### src/rtl/data_mem_arbiter_if.sv
// data_mem_arbiter_if: one requester's memory transfer handshake
interface data_mem_arbiter_if #(
  parameter int AW = 32,
  parameter int DW = 32
);
  logic          req;
  logic          we;
  logic          lock;
  logic [AW-1:0] addr;
  logic [DW-1:0] wdata;
  logic          ack;
  logic [DW-1:0] rdata;
  modport master (output req, we, lock, addr, wdata, input ack, rdata);
  modport slave  (input req, we, lock, addr, wdata, output ack, rdata);
endinterface

### src/rtl/data_mem_arbiter.sv
// data_mem_arbiter: round-robin two-port arbiter with locked bursts onto one data memory port
module data_mem_arbiter #(
  parameter int AW = 32,
  parameter int DW = 32,
  parameter int BURST_MAX = 4
) (
  input  logic              clk,
  input  logic              rst,
  data_mem_arbiter_if.slave m0,
  data_mem_arbiter_if.slave m1,
  output logic              mem_ce_o,
  output logic              mem_we_o,
  output logic [AW-1:0]     mem_addr_o,
  output logic [DW-1:0]     mem_data_o,
  input  logic [DW-1:0]     mem_data_i,
  output logic [1:0]        grant_o
);
  localparam int BW = $clog2(BURST_MAX) + 1;
  localparam logic [1:0] IDLE = 2'd0;
  localparam logic [1:0] OWN0 = 2'd1;
  localparam logic [1:0] OWN1 = 2'd2;
  logic [1:0]    state_q, state_d;
  logic          last_q, last_d;
  logic [BW-1:0] beats_q, beats_d;
  logic          own0, own1, o_req, o_we, o_lock, keep, arb_port;
  // owner's request view; last_q equals the owner while owning, so one tie rule prefers the other port
  always_comb begin
    own0 = state_q == OWN0;
    own1 = state_q == OWN1;
    o_req = own1 ? m1.req : own0 & m0.req;
    o_we = own1 ? m1.we : own0 & m0.we;
    o_lock = own1 ? m1.lock : own0 & m0.lock;
    keep = o_req & o_lock & (beats_q < BW'(BURST_MAX - 1));
    arb_port = (m0.req & m1.req) ? ~last_q : m1.req;
  end
  // hold ownership for a locked beat, otherwise re-arbitrate
  always_comb begin
    state_d = state_q;
    last_d = last_q;
    beats_d = beats_q;
    if (keep) beats_d = beats_q + 1'b1;
    else if (m0.req | m1.req) begin
      state_d = arb_port ? OWN1 : OWN0;
      last_d = arb_port;
      beats_d = '0;
    end else state_d = IDLE;
  end
  // arbitration state
  always_ff @(posedge clk) begin
    if (rst) begin
      state_q <= IDLE;
      last_q <= 1'b1;
      beats_q <= '0;
    end else begin
      state_q <= state_d;
      last_q <= last_d;
      beats_q <= beats_d;
    end
  end
  // memory mux and acks; reset blocks any commit even mid-burst
  always_comb begin
    mem_ce_o = ~rst & o_req;
    mem_we_o = ~rst & o_we;
    mem_addr_o = own1 ? m1.addr : own0 ? m0.addr : '0;
    mem_data_o = own1 ? m1.wdata : own0 ? m0.wdata : '0;
    m0.ack = ~rst & own0 & m0.req;
    m1.ack = ~rst & own1 & m1.req;
    m0.rdata = own0 ? mem_data_i : '0;
    m1.rdata = own1 ? mem_data_i : '0;
    grant_o = {own1, own0};
  end
endmodule

### src/flat_wrapper.sv
// flat-port wrapper written by rule: the top's interface ports become plain ports
module data_mem_arbiter_flat 
#(
  parameter int AW = 32,
  parameter int DW = 32,
  parameter int BURST_MAX = 4
)
  (clk, rst, mem_ce_o, mem_we_o, mem_addr_o, mem_data_o, mem_data_i, grant_o, m0_req, m0_we, m0_lock, m0_addr, m0_wdata, m0_ack, m0_rdata, m1_req, m1_we, m1_lock, m1_addr, m1_wdata, m1_ack, m1_rdata);
  data_mem_arbiter_if #(.AW(AW), .DW(DW)) m0_i ();
  data_mem_arbiter_if #(.AW(AW), .DW(DW)) m1_i ();
  input  logic clk;
  input  logic rst;
  output logic mem_ce_o;
  output logic mem_we_o;
  output logic [AW-1:0] mem_addr_o;
  output logic [DW-1:0] mem_data_o;
  input  logic [DW-1:0] mem_data_i;
  output logic [1:0] grant_o;
  input wire logic [$bits(m0_i.req)-1:0] m0_req;
  input wire logic [$bits(m0_i.we)-1:0] m0_we;
  input wire logic [$bits(m0_i.lock)-1:0] m0_lock;
  input wire logic [$bits(m0_i.addr)-1:0] m0_addr;
  input wire logic [$bits(m0_i.wdata)-1:0] m0_wdata;
  output wire logic [$bits(m0_i.ack)-1:0] m0_ack;
  output wire logic [$bits(m0_i.rdata)-1:0] m0_rdata;
  input wire logic [$bits(m1_i.req)-1:0] m1_req;
  input wire logic [$bits(m1_i.we)-1:0] m1_we;
  input wire logic [$bits(m1_i.lock)-1:0] m1_lock;
  input wire logic [$bits(m1_i.addr)-1:0] m1_addr;
  input wire logic [$bits(m1_i.wdata)-1:0] m1_wdata;
  output wire logic [$bits(m1_i.ack)-1:0] m1_ack;
  output wire logic [$bits(m1_i.rdata)-1:0] m1_rdata;
  assign m0_i.req = m0_req;
  assign m0_i.we = m0_we;
  assign m0_i.lock = m0_lock;
  assign m0_i.addr = m0_addr;
  assign m0_i.wdata = m0_wdata;
  assign m0_ack = m0_i.ack;
  assign m0_rdata = m0_i.rdata;
  assign m1_i.req = m1_req;
  assign m1_i.we = m1_we;
  assign m1_i.lock = m1_lock;
  assign m1_i.addr = m1_addr;
  assign m1_i.wdata = m1_wdata;
  assign m1_ack = m1_i.ack;
  assign m1_rdata = m1_i.rdata;
  data_mem_arbiter #(.AW(AW), .DW(DW), .BURST_MAX(BURST_MAX)) u_core (.clk(clk), .rst(rst), .m0(m0_i), .m1(m1_i), .mem_ce_o(mem_ce_o), .mem_we_o(mem_we_o), .mem_addr_o(mem_addr_o), .mem_data_o(mem_data_o), .mem_data_i(mem_data_i), .grant_o(grant_o));
endmodule
### config.mk
export PLATFORM = ihp-sg13g2
export DESIGN_NAME = data_mem_arbiter_flat
export DESIGN_NICKNAME = d
export VERILOG_FILES = /design/src/rtl/data_mem_arbiter_if.sv /design/src/rtl/data_mem_arbiter.sv /design/src/flat_wrapper.sv
export SDC_FILE = /design/constraint.sdc
export NUM_CORES = 1
export LEC_CHECK = 0
export ABC_AREA = 0
export ABC_CLOCK_PERIOD_IN_PS = 1000
export BUFFER_PORTS_ARGS = -buffer_cell sg13g2_buf_2
export CORE_MARGIN = 20
export CORE_UTILIZATION = 29
export CTS_CLUSTER_DIAMETER = 150
export DETAILED_ROUTE_END_ITERATION = 16
export HOLD_SLACK_MARGIN = 0.1
export PLACE_DENSITY = 0.93
export SETUP_SLACK_MARGIN = 0.02
export SLEW_MARGIN = 20
export SYNTH_ARGS = -nofsm -noshare
export SYNTH_HDL_FRONTEND = slang
export SYNTH_SLANG_ARGS = --single-unit
### constraint.sdc
create_clock -name clk -period 1 [get_ports clk]
set_input_delay 0.05 -clock clk [delete_from_list [all_inputs] [get_ports clk]]
set_output_delay 0.05 -clock clk [all_outputs]
set_load 0.005 [all_outputs]
# Word level (Yosys, flattened, before mapping)
# Cells that the tools add are included.
dict set report totals {
  input_bits 168
  register_bits 6
  elab_cells 39
  out_inout_bits 134
}
dict set report classes {
  n_eq_ne 2
  n_addsub 1
  mux 14
  n_lt_le_gt_ge 1
  n_bitwise 16
  n_reduce_logical 2
}
# op count
set ops {}
lappend ops {{two-way mux 32 bit} 6}
lappend ops {{AND 1 bit} 12}
lappend ops {{two-way mux 3 bit} 2}
lappend ops {{two-way mux 1 bit} 4}
lappend ops {{two-way mux 2 bit} 2}
lappend ops {{adder 3 x 1 -> 3 bit (second input constant)} 1}
lappend ops {{less-than comparator 3 x 2 -> 1 bit (second input constant)} 1}
lappend ops {{NOT 1 bit} 3}
lappend ops {{equality test 2 x 1 -> 1 bit (second input constant)} 1}
lappend ops {{equality test 2 bit (second input constant)} 1}
lappend ops {{AND reduction 2 bit} 1}
lappend ops {{nonzero test 2 bit} 1}
lappend ops {{OR 1 bit} 1}

# Longest topological paths before layout
# Gate-level depths: netlist of run 1.
dict set report depth {
  depth_word 7
  depth_mapped 6
  depth_no_buf 4
}

# Worst setup path before layout of run 1
# Ideal clock, no wire load.
dict set report synth_path {
  path_type {register to register}
  start {register u_core.state_q[1]}
  end {register u_core.state_q[1]}
  path_buffers 0
  setup_slack_ns 0.189
  stages_incl_launch_ff 5
  t_arrival_ns 0.683
  period_less_slack_ns 0.811
  required_time_ns 0.872
  path_cell_list {dfrbpq_1 > nand3b_1 > mux2_2 > or4_1 > o21ai_1}
}
dict set report synth_via {
  elab_chain_len 5
  word_cells_on_any_way 8
  classes_between {eq/ne (2); mux (2); bitwise (4)}
}
# element line
set synth_lines {}
lappend synth_lines {{from (decl)} data_mem_arbiter.sv:22} ;# logic [1:0] state_q, state_d;
lappend synth_lines {{from (signal assigned)} data_mem_arbiter.sv:55} ;# state_q <= state_d;
lappend synth_lines {{equality test 2 x 1 -> 1 bit} data_mem_arbiter.sv:28} ;# own0 = state_q == OWN0;
lappend synth_lines {{AND 1 bit, on equally long branches} {data_mem_arbiter.sv:30, data_mem_arbiter.sv:32}}
lappend synth_lines {{two-way mux 1 bit, on equally long branches} {data_mem_arbiter.sv:30, data_mem_arbiter.sv:32}}
lappend synth_lines {{AND 1 bit * (2 in a row)} data_mem_arbiter.sv:33} ;# keep = o_req & o_lock & (beats_q < BW'(BURST_MAX - 1));
# Every way passes the cells marked *; elsewhere a longest branch is shown, timed or not.
# A chain may end at the register's enable or synchronous reset.

# Worst setup path in the final report of run 1
dict set report layout_path {
  start {register u_core.state_q[1]}
  end {output mem_addr_o[10]}
}
dict set report layout_via {
  elab_chain_len 3
  word_cells_on_any_way 4
  classes_between {eq/ne (2); mux (2)}
}
# element line
set layout_lines {}
lappend layout_lines {{equality test 2 x 1 -> 1 bit} data_mem_arbiter.sv:28}
lappend layout_lines {{two-way mux 32 bit} data_mem_arbiter.sv:64} ;# mem_addr_o = own1 ? m1.addr : own0 ? m0.addr : '0;
lappend layout_lines {{two-way mux 32 bit *} data_mem_arbiter.sv:64}
lappend layout_lines {{to (decl)} flat_wrapper.sv:15} ;# output logic [AW-1:0] mem_addr_o;
# Marked as above.

==> results.cfg, run 1 <==
[synthesis]
synth.ff_latch_count = 5
ys_seq_area_share_pct = 9.65
yosys_warnings = 1
synth_area_leaders = a22oi_1 (28%), and2_1 (24%), inv_1 (14%)
syn-cell-area_um2 = 2540
synth_top_cell_area_share_pct = 27.8
syn_inst = 263
avgSynthCellArea_um2 = 9.66
yosysUniqueCellTypes = 24
yosys.area.top_type = a22oi_1

[status]
violations = negative setup slack
status = complete, but fails checks

[sta]
post-route-period-util_pct = 104
rsz0062_at_grt = true
hold_viol = 0
fin_setup_tns_ns = -0.195
slew_headroom_pct = 94.5
drv_fanout = 0
setup_ws_ns = -0.0426
maxSlewViolCount = 0
post-route-min-period_ns = 1.04
fmax_mhz = 959
setup-violations-final = 15
tightest_slew_ns = 0.138
skew_ns = 0.00397

[job]
maxCapViolCount = 0

[setup_path]
max_stage_delay_ns = 0.21
slowest_stage = dfrbpq_2
cp-start-kind = register
worstPathCellList = inv_4, nor2_2, buf_8, buf_8, buf_8, a22oi_1, inv_1, buf_2
crit_path_frequent_cell = buf_8
arrival_ns = 0.99
critPathKind = reg2out
crit_required_ns = 0.95
path_delay_family = buffers and inverters
cp_max_fo = 7
path_buf_inv = 6
crit_path_end_kind = output port

[cts]
cts_tree = built
clk_path_buf_depth = 2
clk_latency_ns = 0.16
numCtsBuffers = 3
postCtsHoldBufs = 0
cts_sinks = 5
root_buffer = buf_4
htree_levels = 1
path_clk_slew_ns = 0.03

[final_layout]
nNetsFinal = 780
area_growth_pct = 157
final_util_pct = 77.4
final_common_cell = buf_2
drive_gt1_share_pct = 58.9
finalNonFillerCells = 611
n_fill_cell = 360
antenna_cells = 0
mostFrequentLayoutCells = buf_2 (306), inv_1 (67), and2_1 (66)

[route]
vias = 3171
drt_iter0_drc = 305
routed_wl_um = 18300
drc = 0
first_pass_iters = 4
vias_per_cell = 5.19
wl_per_cell_um = 30.0
ant_nets = 0

[placement]
place_hpwl_um = 15900
gp_congestion = 0.751
dpl.cell_count = 592
place_ws_ns = -0.0456
portBuffers = 301

[floorplan]
start_util_pct = 30.1
core_area_um2 = 8450
die-area_um2 = 17800
pin_count = 302
core.rowCount = 24
n_tap_cell = 0
dieHeight_um = 134
dieWidth_um = 134

[power]
power_density_nw_per_um2 = 249
ir_worst_vdd_uv = 3520
p_leak_nw = 208

[global_routing]
grt_max_degree = 9
grt_use_total_pct = 13.1
grt_pass1_vias = 2975
grt_pass1_wl_um = 24700
grt_overflow = 0
antenna_found_initial = 0

[worst_hold_path]
min_path_type = in2reg
[sequential cells by signal, indices dropped and copies added (netlist names)]
signal / count
u_core.state_q: 2
u_core.beats_q: 2
u_core.last_q: 1
[path summary, 6_finish.rpt]
kind / start / end / slack, ns / cells past startpoint
setup reg to reg: u_core.state_q[1]$_SDFFE_PP0N_ / u_core.state_q[1]$_SDFFE_PP0N_ / -0.03 / 5
setup / recovery: u_core.state_q[1]$_SDFFE_PP0N_ / mem_addr_o[10] / -0.04 / 8
hold reg to reg: u_core.beats_q[1]$_SDFFE_PP0P_ / u_core.beats_q[1]$_SDFFE_PP0P_ / 0.34 / 2
hold / removal: rst / u_core.last_q$_SDFFE_PP1P_ / 0.12 / 3
[Yosys cell counts, drive strengths merged]
cell type and count:
nand3b 1, buf 24, tiehi 1, nand2 2
and2 66, and4 1, nand3 8, nor2 5
mux2 1, or4 3, nand2b 2, or2 1
a21oi 3, nor3 1, and3 2, a22oi 65
nor4 1, o21ai 3, inv 68, dfrbpq 5
[metrics by stage]
| step | hold WS [ns] | total power [mW] | cell area [µm²] |
|---|---|---|---|
| 2_1_floorplan | 0.125 | 0.602 | 2570 |
| 3_3_place_gp | 0.273 | 1.15 | 5500 |
| 3_5_place_dp | 0.286 | 1.18 | 5510 |
| 4_1_cts | 0.116 | 1.53 | 6210 |
| 5_1_grt | 0.124 | 1.71 | 6540 |
| 6_report | 0.115 | 1.63 | 6540 |
[tightest hold or removal path, cell delays in order]
cell     delay [ns]
buf_2          0.10
a21oi_1        0.06
nor3_1         0.04
[timing repair]
item | 4_1_cts | 5_1_grt
endpoints found under the setup margin | 132 | 124
hold endpoints to repair | 0 | 0
cloned | 0 | 0
pin swaps | 28 | 66
gates resized for setup | 76 | 31
setup buffers | 13 | 4
[layout make-up]
class | count | area, µm² | area share [%]
sequential | 5 | 249 | 3.80
inverter | 68 | 381 | 5.83
clock inverter | 1 | 5.44 | 0.0833
multi-input combinational | 165 | 1660 | 25.4
tie | 5 | 36.3 | 0.555
clock buffer | 3 | 43.5 | 0.666
timing repair buffer | 364 | 4160 | 63.7
[power by group]
group | switching [mW] | internal [mW]
clock network | 0.0591 | 0.112
registers | 0.00857 | 0.283
logic | 0.449 | 0.716
total | 0.517 | 1.11
[kinds of logic after synthesis]
logic type | after synthesis | share of synthesized area, %
buffers and inverters | 92 | 25.2
DFF | 5 | 9.65
other | 1 | 0.286
and+or+nand+nor | 93 | 34.1
muxes | 1 | 0.786
AOI/OAI and AO/OA | 71 | 29.9
[metal layers]
layer | routed length (µm) | GRT usage, % | vias up
Metal5 | 35 | 0 | -
Metal1 | - | - | 1560
Metal3 | 8630 | 21.4 | 176
Metal2 | 8660 | 31.6 | 1433
Metal4 | 1010 | 0.779 | 2
(Power assumes the default switching activity.)
==> run 2, diff against run 1 <==
--- a/config.mk
+++ b/config.mk
@@ -14,6 +14,7 @@
 export DETAILED_ROUTE_END_ITERATION = 16
 export HOLD_SLACK_MARGIN = 0.1
 export PLACE_DENSITY = 0.93
+export REMOVE_ABC_BUFFERS = 1
 export SETUP_SLACK_MARGIN = 0.02
 export SLEW_MARGIN = 20
 export SYNTH_ARGS = -nofsm -noshare
==> results.cfg, run 2 (synthesis results as in run 1) <==
[cts]
htree_levels = 1
root_buffer = buf_4
clk_path_buf_depth = 2
cts_sinks = 5
path_clk_slew_ns = 0.03
clk_latency_ns = 0.16
cts_tree = built
numCtsBuffers = 3

[sta]
maxSlewViolCount = 0
setup-violations-final = 21
skew_ns = 0.00563
fmax_mhz = 946
setup_ws_ns = -0.0569
hold_ws_ns = 0.122
drv_fanout = 0
slew_headroom_pct = 94.3
post-route-min-period_ns = 1.06
hold_viol = 0
post-route-period-util_pct = 106
tightest_slew_ns = 0.142
rsz0062_at_grt = true

[global_routing]
antenna_found_initial = 0
use_metal4_pct = 0.510
busiest_layer = Metal2
grt_use_total_pct = 12.5
grt_pass1_vias = 2970
grt_max_degree = 9
metal3_usage_pct = 20.3
grt_pass1_wl_um = 23900
grt_overflow = 0
grt_use_metal2_pct = 30.4

[worst_hold_path]
hold_path_end = u_core.state_q[1]$_SDFFE_PP0N_
min_path_type = in2reg
hp-start = m1_req
min_path_cells = 3

[setup_path]
worstPathCellList = inv_4, nor2_2, buf_8, buf_2, buf_2, a22oi_1, inv_1, buf_2
crit_path_end_kind = output port
arrival_ns = 1.01
reg2reg_slack_ns = -0.02
reg2reg_from = u_core.state_q[1]$_SDFFE_PP0N_
crit_path_frequent_cell = buf_2
crit_required_ns = 0.95
r2r_end = u_core.state_q[1]$_SDFFE_PP0N_
max_stage_delay_ns = 0.21
rr_worst_depth = 5
critPathKind = reg2out
slowest_stage = dfrbpq_2
cp-start-kind = register
cp_max_fo = 6

[route]
metal3_length_um = 8770
ant_nets = 0
wl_metal4_um = 1660
wl_per_cell_um = 32.2
drc = 0
wl_metal2_um = 8860
routed_wl_um = 19300
drt_iter0_drc = 510
vias_per_cell = 5.55
first_pass_iters = 5
vias = 3325

[final_layout]
drive_gt1_share_pct = 59.6
nNetsFinal = 768
area_growth_pct = 156
finalNonFillerCells = 599
final_common_cell = buf_2
largestRegisters = u_core.beats_q (2), u_core.state_q (2), u_core.last_q (1)
mostFrequentLayoutCells = buf_2 (309), inv_1 (67), and2_1 (66)
antenna_cells = 0

[power]
internal_power_mw = 1.12
power.net_switching_mw = 0.539
p_leak_nw = 216
ir_worst_vdd_uv = 5610
pwr-share-seq_pct = 17.7
combPwrFrac_pct = 72.0
p_clk_share_pct = 10.4
power_density_nw_per_um2 = 255
power.total_mw = 1.66
p_sw_share_pct = 32.6

[placement]
gp_congestion = 0.694
portBuffers = 301
place_hpwl_um = 15600
dpl.cell_count = 585

[status]
status = complete, but fails checks
violations = negative setup slack

[floorplan]
dieWidth_um = 134
pin_count = 302
die-area_um2 = 17800
core.rowCount = 24
core_area_um2 = 8450
dieHeight_um = 134
n_tap_cell = 0
start_util_pct = 30.1

[job]
maxCapViolCount = 0
[run 2: cell count changes in the layout (fill, tap and decap cells not counted)]
cell    delta
buf_8     -12
buf_1      -8
nor4_2     +1
buf_16     +6
buf_4      -1
buf_2      +3
nor4_1     -1
[run 2: timing repair]
| action | 4_1_cts | 5_1_grt |
|---|---|---|
| resized for setup | 46 | 35 |
| setup buffers | 8 | 3 |
| pin swaps | 19 | 60 |
| hold buffers | 0 | 0 |
| setup endpoints to repair | 130 | 124 |
| gates cloned | 0 | 0 |
[run 2: per-layer routing]
layer,part of all wire (%),vias to the layer above
Metal1,-,1541
Metal2,46,1533
Metal3,45,245
Metal4,8.6,6
Metal5,0.11,-
[run 2: layout make-up]
| type | count | area [µm²] |
|---|---|---|
| clock buffer | 3 | 43.5 |
| clock inverter | 1 | 5.44 |
| fill | 335 | 1960 |
| inverter | 68 | 381 |
| multi-input combinational | 165 | 1670 |
| sequential | 5 | 249 |
| tie | 5 | 36.3 |
| timing repair buffer | 352 | 4110 |
[run 2: worst max path at each step]
| stage | from | to | slack (ns) | cells after the start |
|---|---|---|---|---|
| 2_1_floorplan | u_core.state_q[1]$_SDFFE_PP0N_ | mem_we_o | -1.47 | 4 |
| 3_3_place_gp | u_core.state_q[0]$_SDFFE_PP0N_ | mem_data_o[12] | 0.06 | 7 |
| 3_5_place_dp | u_core.state_q[0]$_SDFFE_PP0N_ | mem_addr_o[10] | -0.05 | 9 |
| 4_1_cts | u_core.state_q[0]$_SDFFE_PP0N_ | mem_addr_o[10] | -0.02 | 9 |
| 5_1_grt | u_core.state_q[0]$_SDFFE_PP0N_ | mem_addr_o[22] | -0.11 | 8 |
| 6_report | u_core.state_q[1]$_SDFFE_PP0N_ | mem_data_o[17] | -0.06 | 8 |
[run 2: stage by stage]
stage | instance area, µm² | setup WS, ns | setup TNS (ns) | util, %
3_3_place_gp | 5530 | 0.0550 | 0 | 65.5
3_5_place_dp | 5540 | -0.0497 | -0.291 | 65.6
2_1_floorplan | 2300 | -1.47 | -185.04 | -
6_report | 6490 | -0.0569 | -0.417 | 76.8
4_1_cts | 6060 | -0.0207 | -0.224 | 71.7
5_1_grt | 6490 | -0.110 | -4.01 | 76.8
[run 2: critical path, delay by kind of cell, from the launching register on]
kind            cells  cell delay, ns
flops               1            0.21
simple gates        1            0.09
buf+inv             6            0.47
compound gates      1            0.08
[run 2: power groups by stage]
| stage | clock network [mW] | logic, mW | registers, mW |
|---|---|---|---|
| after floorplan | 0 | 0.302 | 0.289 |
| after global placement | 0 | 0.878 | 0.290 |
| after detailed placement | 0 | 0.907 | 0.291 |
| after CTS | 0.174 | 1.04 | 0.292 |
| after global routing | 0.191 | 1.25 | 0.294 |
| final | 0.172 | 1.19 | 0.293 |
==> run 3, diff against run 2 <==
--- a/config.mk
+++ b/config.mk
@@ -13,7 +13,7 @@
 export CTS_CLUSTER_DIAMETER = 150
 export DETAILED_ROUTE_END_ITERATION = 16
 export HOLD_SLACK_MARGIN = 0.1
-export PLACE_DENSITY = 0.93
+export PLACE_DENSITY = 0.82
 export REMOVE_ABC_BUFFERS = 1
 export SETUP_SLACK_MARGIN = 0.02
 export SLEW_MARGIN = 20
==> results.cfg, run 3 (synthesis results as in run 1) <==
[floorplan]
start_util_pct = 30.1
die-area_um2 = 17800
dieHeight_um = 134
dieWidth_um = 134
n_tap_cell = 0
core_area_um2 = 8450
core.rowCount = 24
pin_count = 302

[power]
p_leak_nw = 209
combPwrFrac_pct = 72.0
power.net_switching_mw = 0.514
power.total_mw = 1.63
pwr-share-seq_pct = 17.9
p_sw_share_pct = 31.6
power_density_nw_per_um2 = 249
ir_worst_vdd_uv = 9330
p_clk_share_pct = 10.1
internal_power_mw = 1.11

[cts]
postCtsHoldBufs = 0
numCtsBuffers = 3
cts_sinks = 5
clk_path_buf_depth = 2
path_clk_slew_ns = 0.03
htree_levels = 1
clk_latency_ns = 0.16
cts_tree = built
root_buffer = buf_4

[global_routing]
use_metal4_pct = 0
grt_overflow = 0
grt_use_metal2_pct = 29.5
grt_pass1_wl_um = 23000
grt_pass1_vias = 2815
antenna_found_initial = 0
grt_use_total_pct = 12.0
busiest_layer = Metal2
grt_max_degree = 9
metal3_usage_pct = 19.8

[setup_path]
critPathCapture = mem_addr_o[26]
cp-start-kind = register
max_stage_delay_ns = 0.21
worstPathCellList = buf_1, nor2_2, buf_8, buf_16, buf_8, a22oi_1, inv_1, buf_2
path_delay_family = buffers and inverters
crit_path_frequent_cell = buf_8
rr_worst_depth = 5
crit_path_end_kind = output port
crit_required_ns = 0.95
slowest_stage = dfrbpq_2
crit_path_start = u_core.state_q[1]$_SDFFE_PP0N_
reg2reg_from = u_core.state_q[1]$_SDFFE_PP0N_
path_buf_inv = 6
crit_cells = 8
r2r_end = u_core.state_q[1]$_SDFFE_PP0N_
cp_max_fo = 8
critPathKind = reg2out
arrival_ns = 0.99
reg2reg_slack_ns = -0.02

[sta]
skew_ns = 0.000755
fmax_mhz = 964
rsz0062_at_grt = true
hold_viol = 0
drv_fanout = 0
post-route-period-util_pct = 104
post-route-min-period_ns = 1.04
maxSlewViolCount = 0
setup-violations-final = 10
slew_headroom_pct = 94.4
setup_ws_ns = -0.0371
tightest_slew_ns = 0.141

[final_layout]
mostFrequentLayoutCells = buf_2 (306), inv_1 (67), and2_1 (66)
area_growth_pct = 157
final_common_cell = buf_2
final_cell_area_um2 = 6540
largestRegisters = u_core.beats_q (2), u_core.state_q (2), u_core.last_q (1)
drive_gt1_share_pct = 58.5
antenna_cells = 0
n_fill_cell = 352
nNetsFinal = 772
final_util_pct = 77.4

[route]
vias = 3126
wl_metal4_um = 544
routed_wl_um = 18100
first_pass_iters = 4
metal3_length_um = 8380
drc = 0
drt_iter0_drc = 291
wl_per_cell_um = 30.0
vias_per_cell = 5.18
wl_metal2_um = 9160
ant_nets = 0

[status]
violations = negative setup slack
status = complete, but fails checks

[placement]
portBuffers = 301
place_hpwl_um = 15200
placed_area_um2 = 5520
gp_congestion = 0.700
place_ws_ns = -0.0389

[worst_hold_path]
min_path_type = in2reg

[job]
maxCapViolCount = 0
-- run 3: cell count changes in the layout (fill, tap and decap cells not counted), sizes merged --
cell  previous run  this run
buf            355       359
-- run 3: metal layers --
layer / up-vias / part of all wire, %
Metal2: 1473 / 51
Metal5: - / 0.12
Metal1: 1545 / -
Metal4: 2 / 3.0
Metal3: 106 / 46
-- run 3: worst min-delay path by stage --
stage                     depth (start not counted)  slack, ns  start                         end
after floorplan                                   1       0.12    rst                    mem_ce_o
final                                             3       0.12    rst  u_core.last_q$_SDFFE_PP1P_
after detailed placement                          3       0.27    rst  u_core.last_q$_SDFFE_PP1P_
after global placement                            3       0.28    rst  u_core.last_q$_SDFFE_PP1P_
after CTS                                         3       0.10    rst  u_core.last_q$_SDFFE_PP1P_
after global routing                              3       0.13    rst  u_core.last_q$_SDFFE_PP1P_
-- run 3: worst min-delay path: stages --
cell	delay [ns]
buf_2	0.11
a21oi_1	0.06
nor3_1	0.04
-- run 3: cell type report --
| type | count | area, µm² | share of cell area [%] |
|---|---|---|---|
| repair buffers | 356 | 4160 | 63.7 |
| multi-input cells | 165 | 1670 | 25.5 |
| inverters | 68 | 377 | 5.77 |
| flip-flops and latches | 5 | 249 | 3.80 |
| clock buffers | 3 | 43.5 | 0.666 |
| tie cells | 5 | 36.3 | 0.555 |
| clock inverters | 1 | 5.44 | 0.0832 |
-- run 3: per-stage QoR --
step | cells | hold slack (ns) | setup TNS (ns)
after CTS | 596 | 0.105 | -0.00239
final | 603 | 0.124 | -0.134
after global routing | 603 | 0.125 | -2.93
after detailed placement | 587 | 0.275 | -0.310
after floorplan | 243 | 0.125 | -185.04
after global placement | 587 | 0.275 | 0
-- run 3: repair_timing --
item                       CTS  global route
pin swaps                   18            71
resized for setup           56            24
setup buffers                5             7
setup endpoints to repair  127           123
-- run 3: power groups by stage --
stage	combinational (mW)	clock [mW]	sequential, mW
floorplan	0.302	0	0.289
global placement	0.877	0	0.290
detailed placement	0.896	0	0.291
CTS	1.05	0.173	0.290
global route	1.23	0.186	0.292
finish	1.17	0.165	0.291
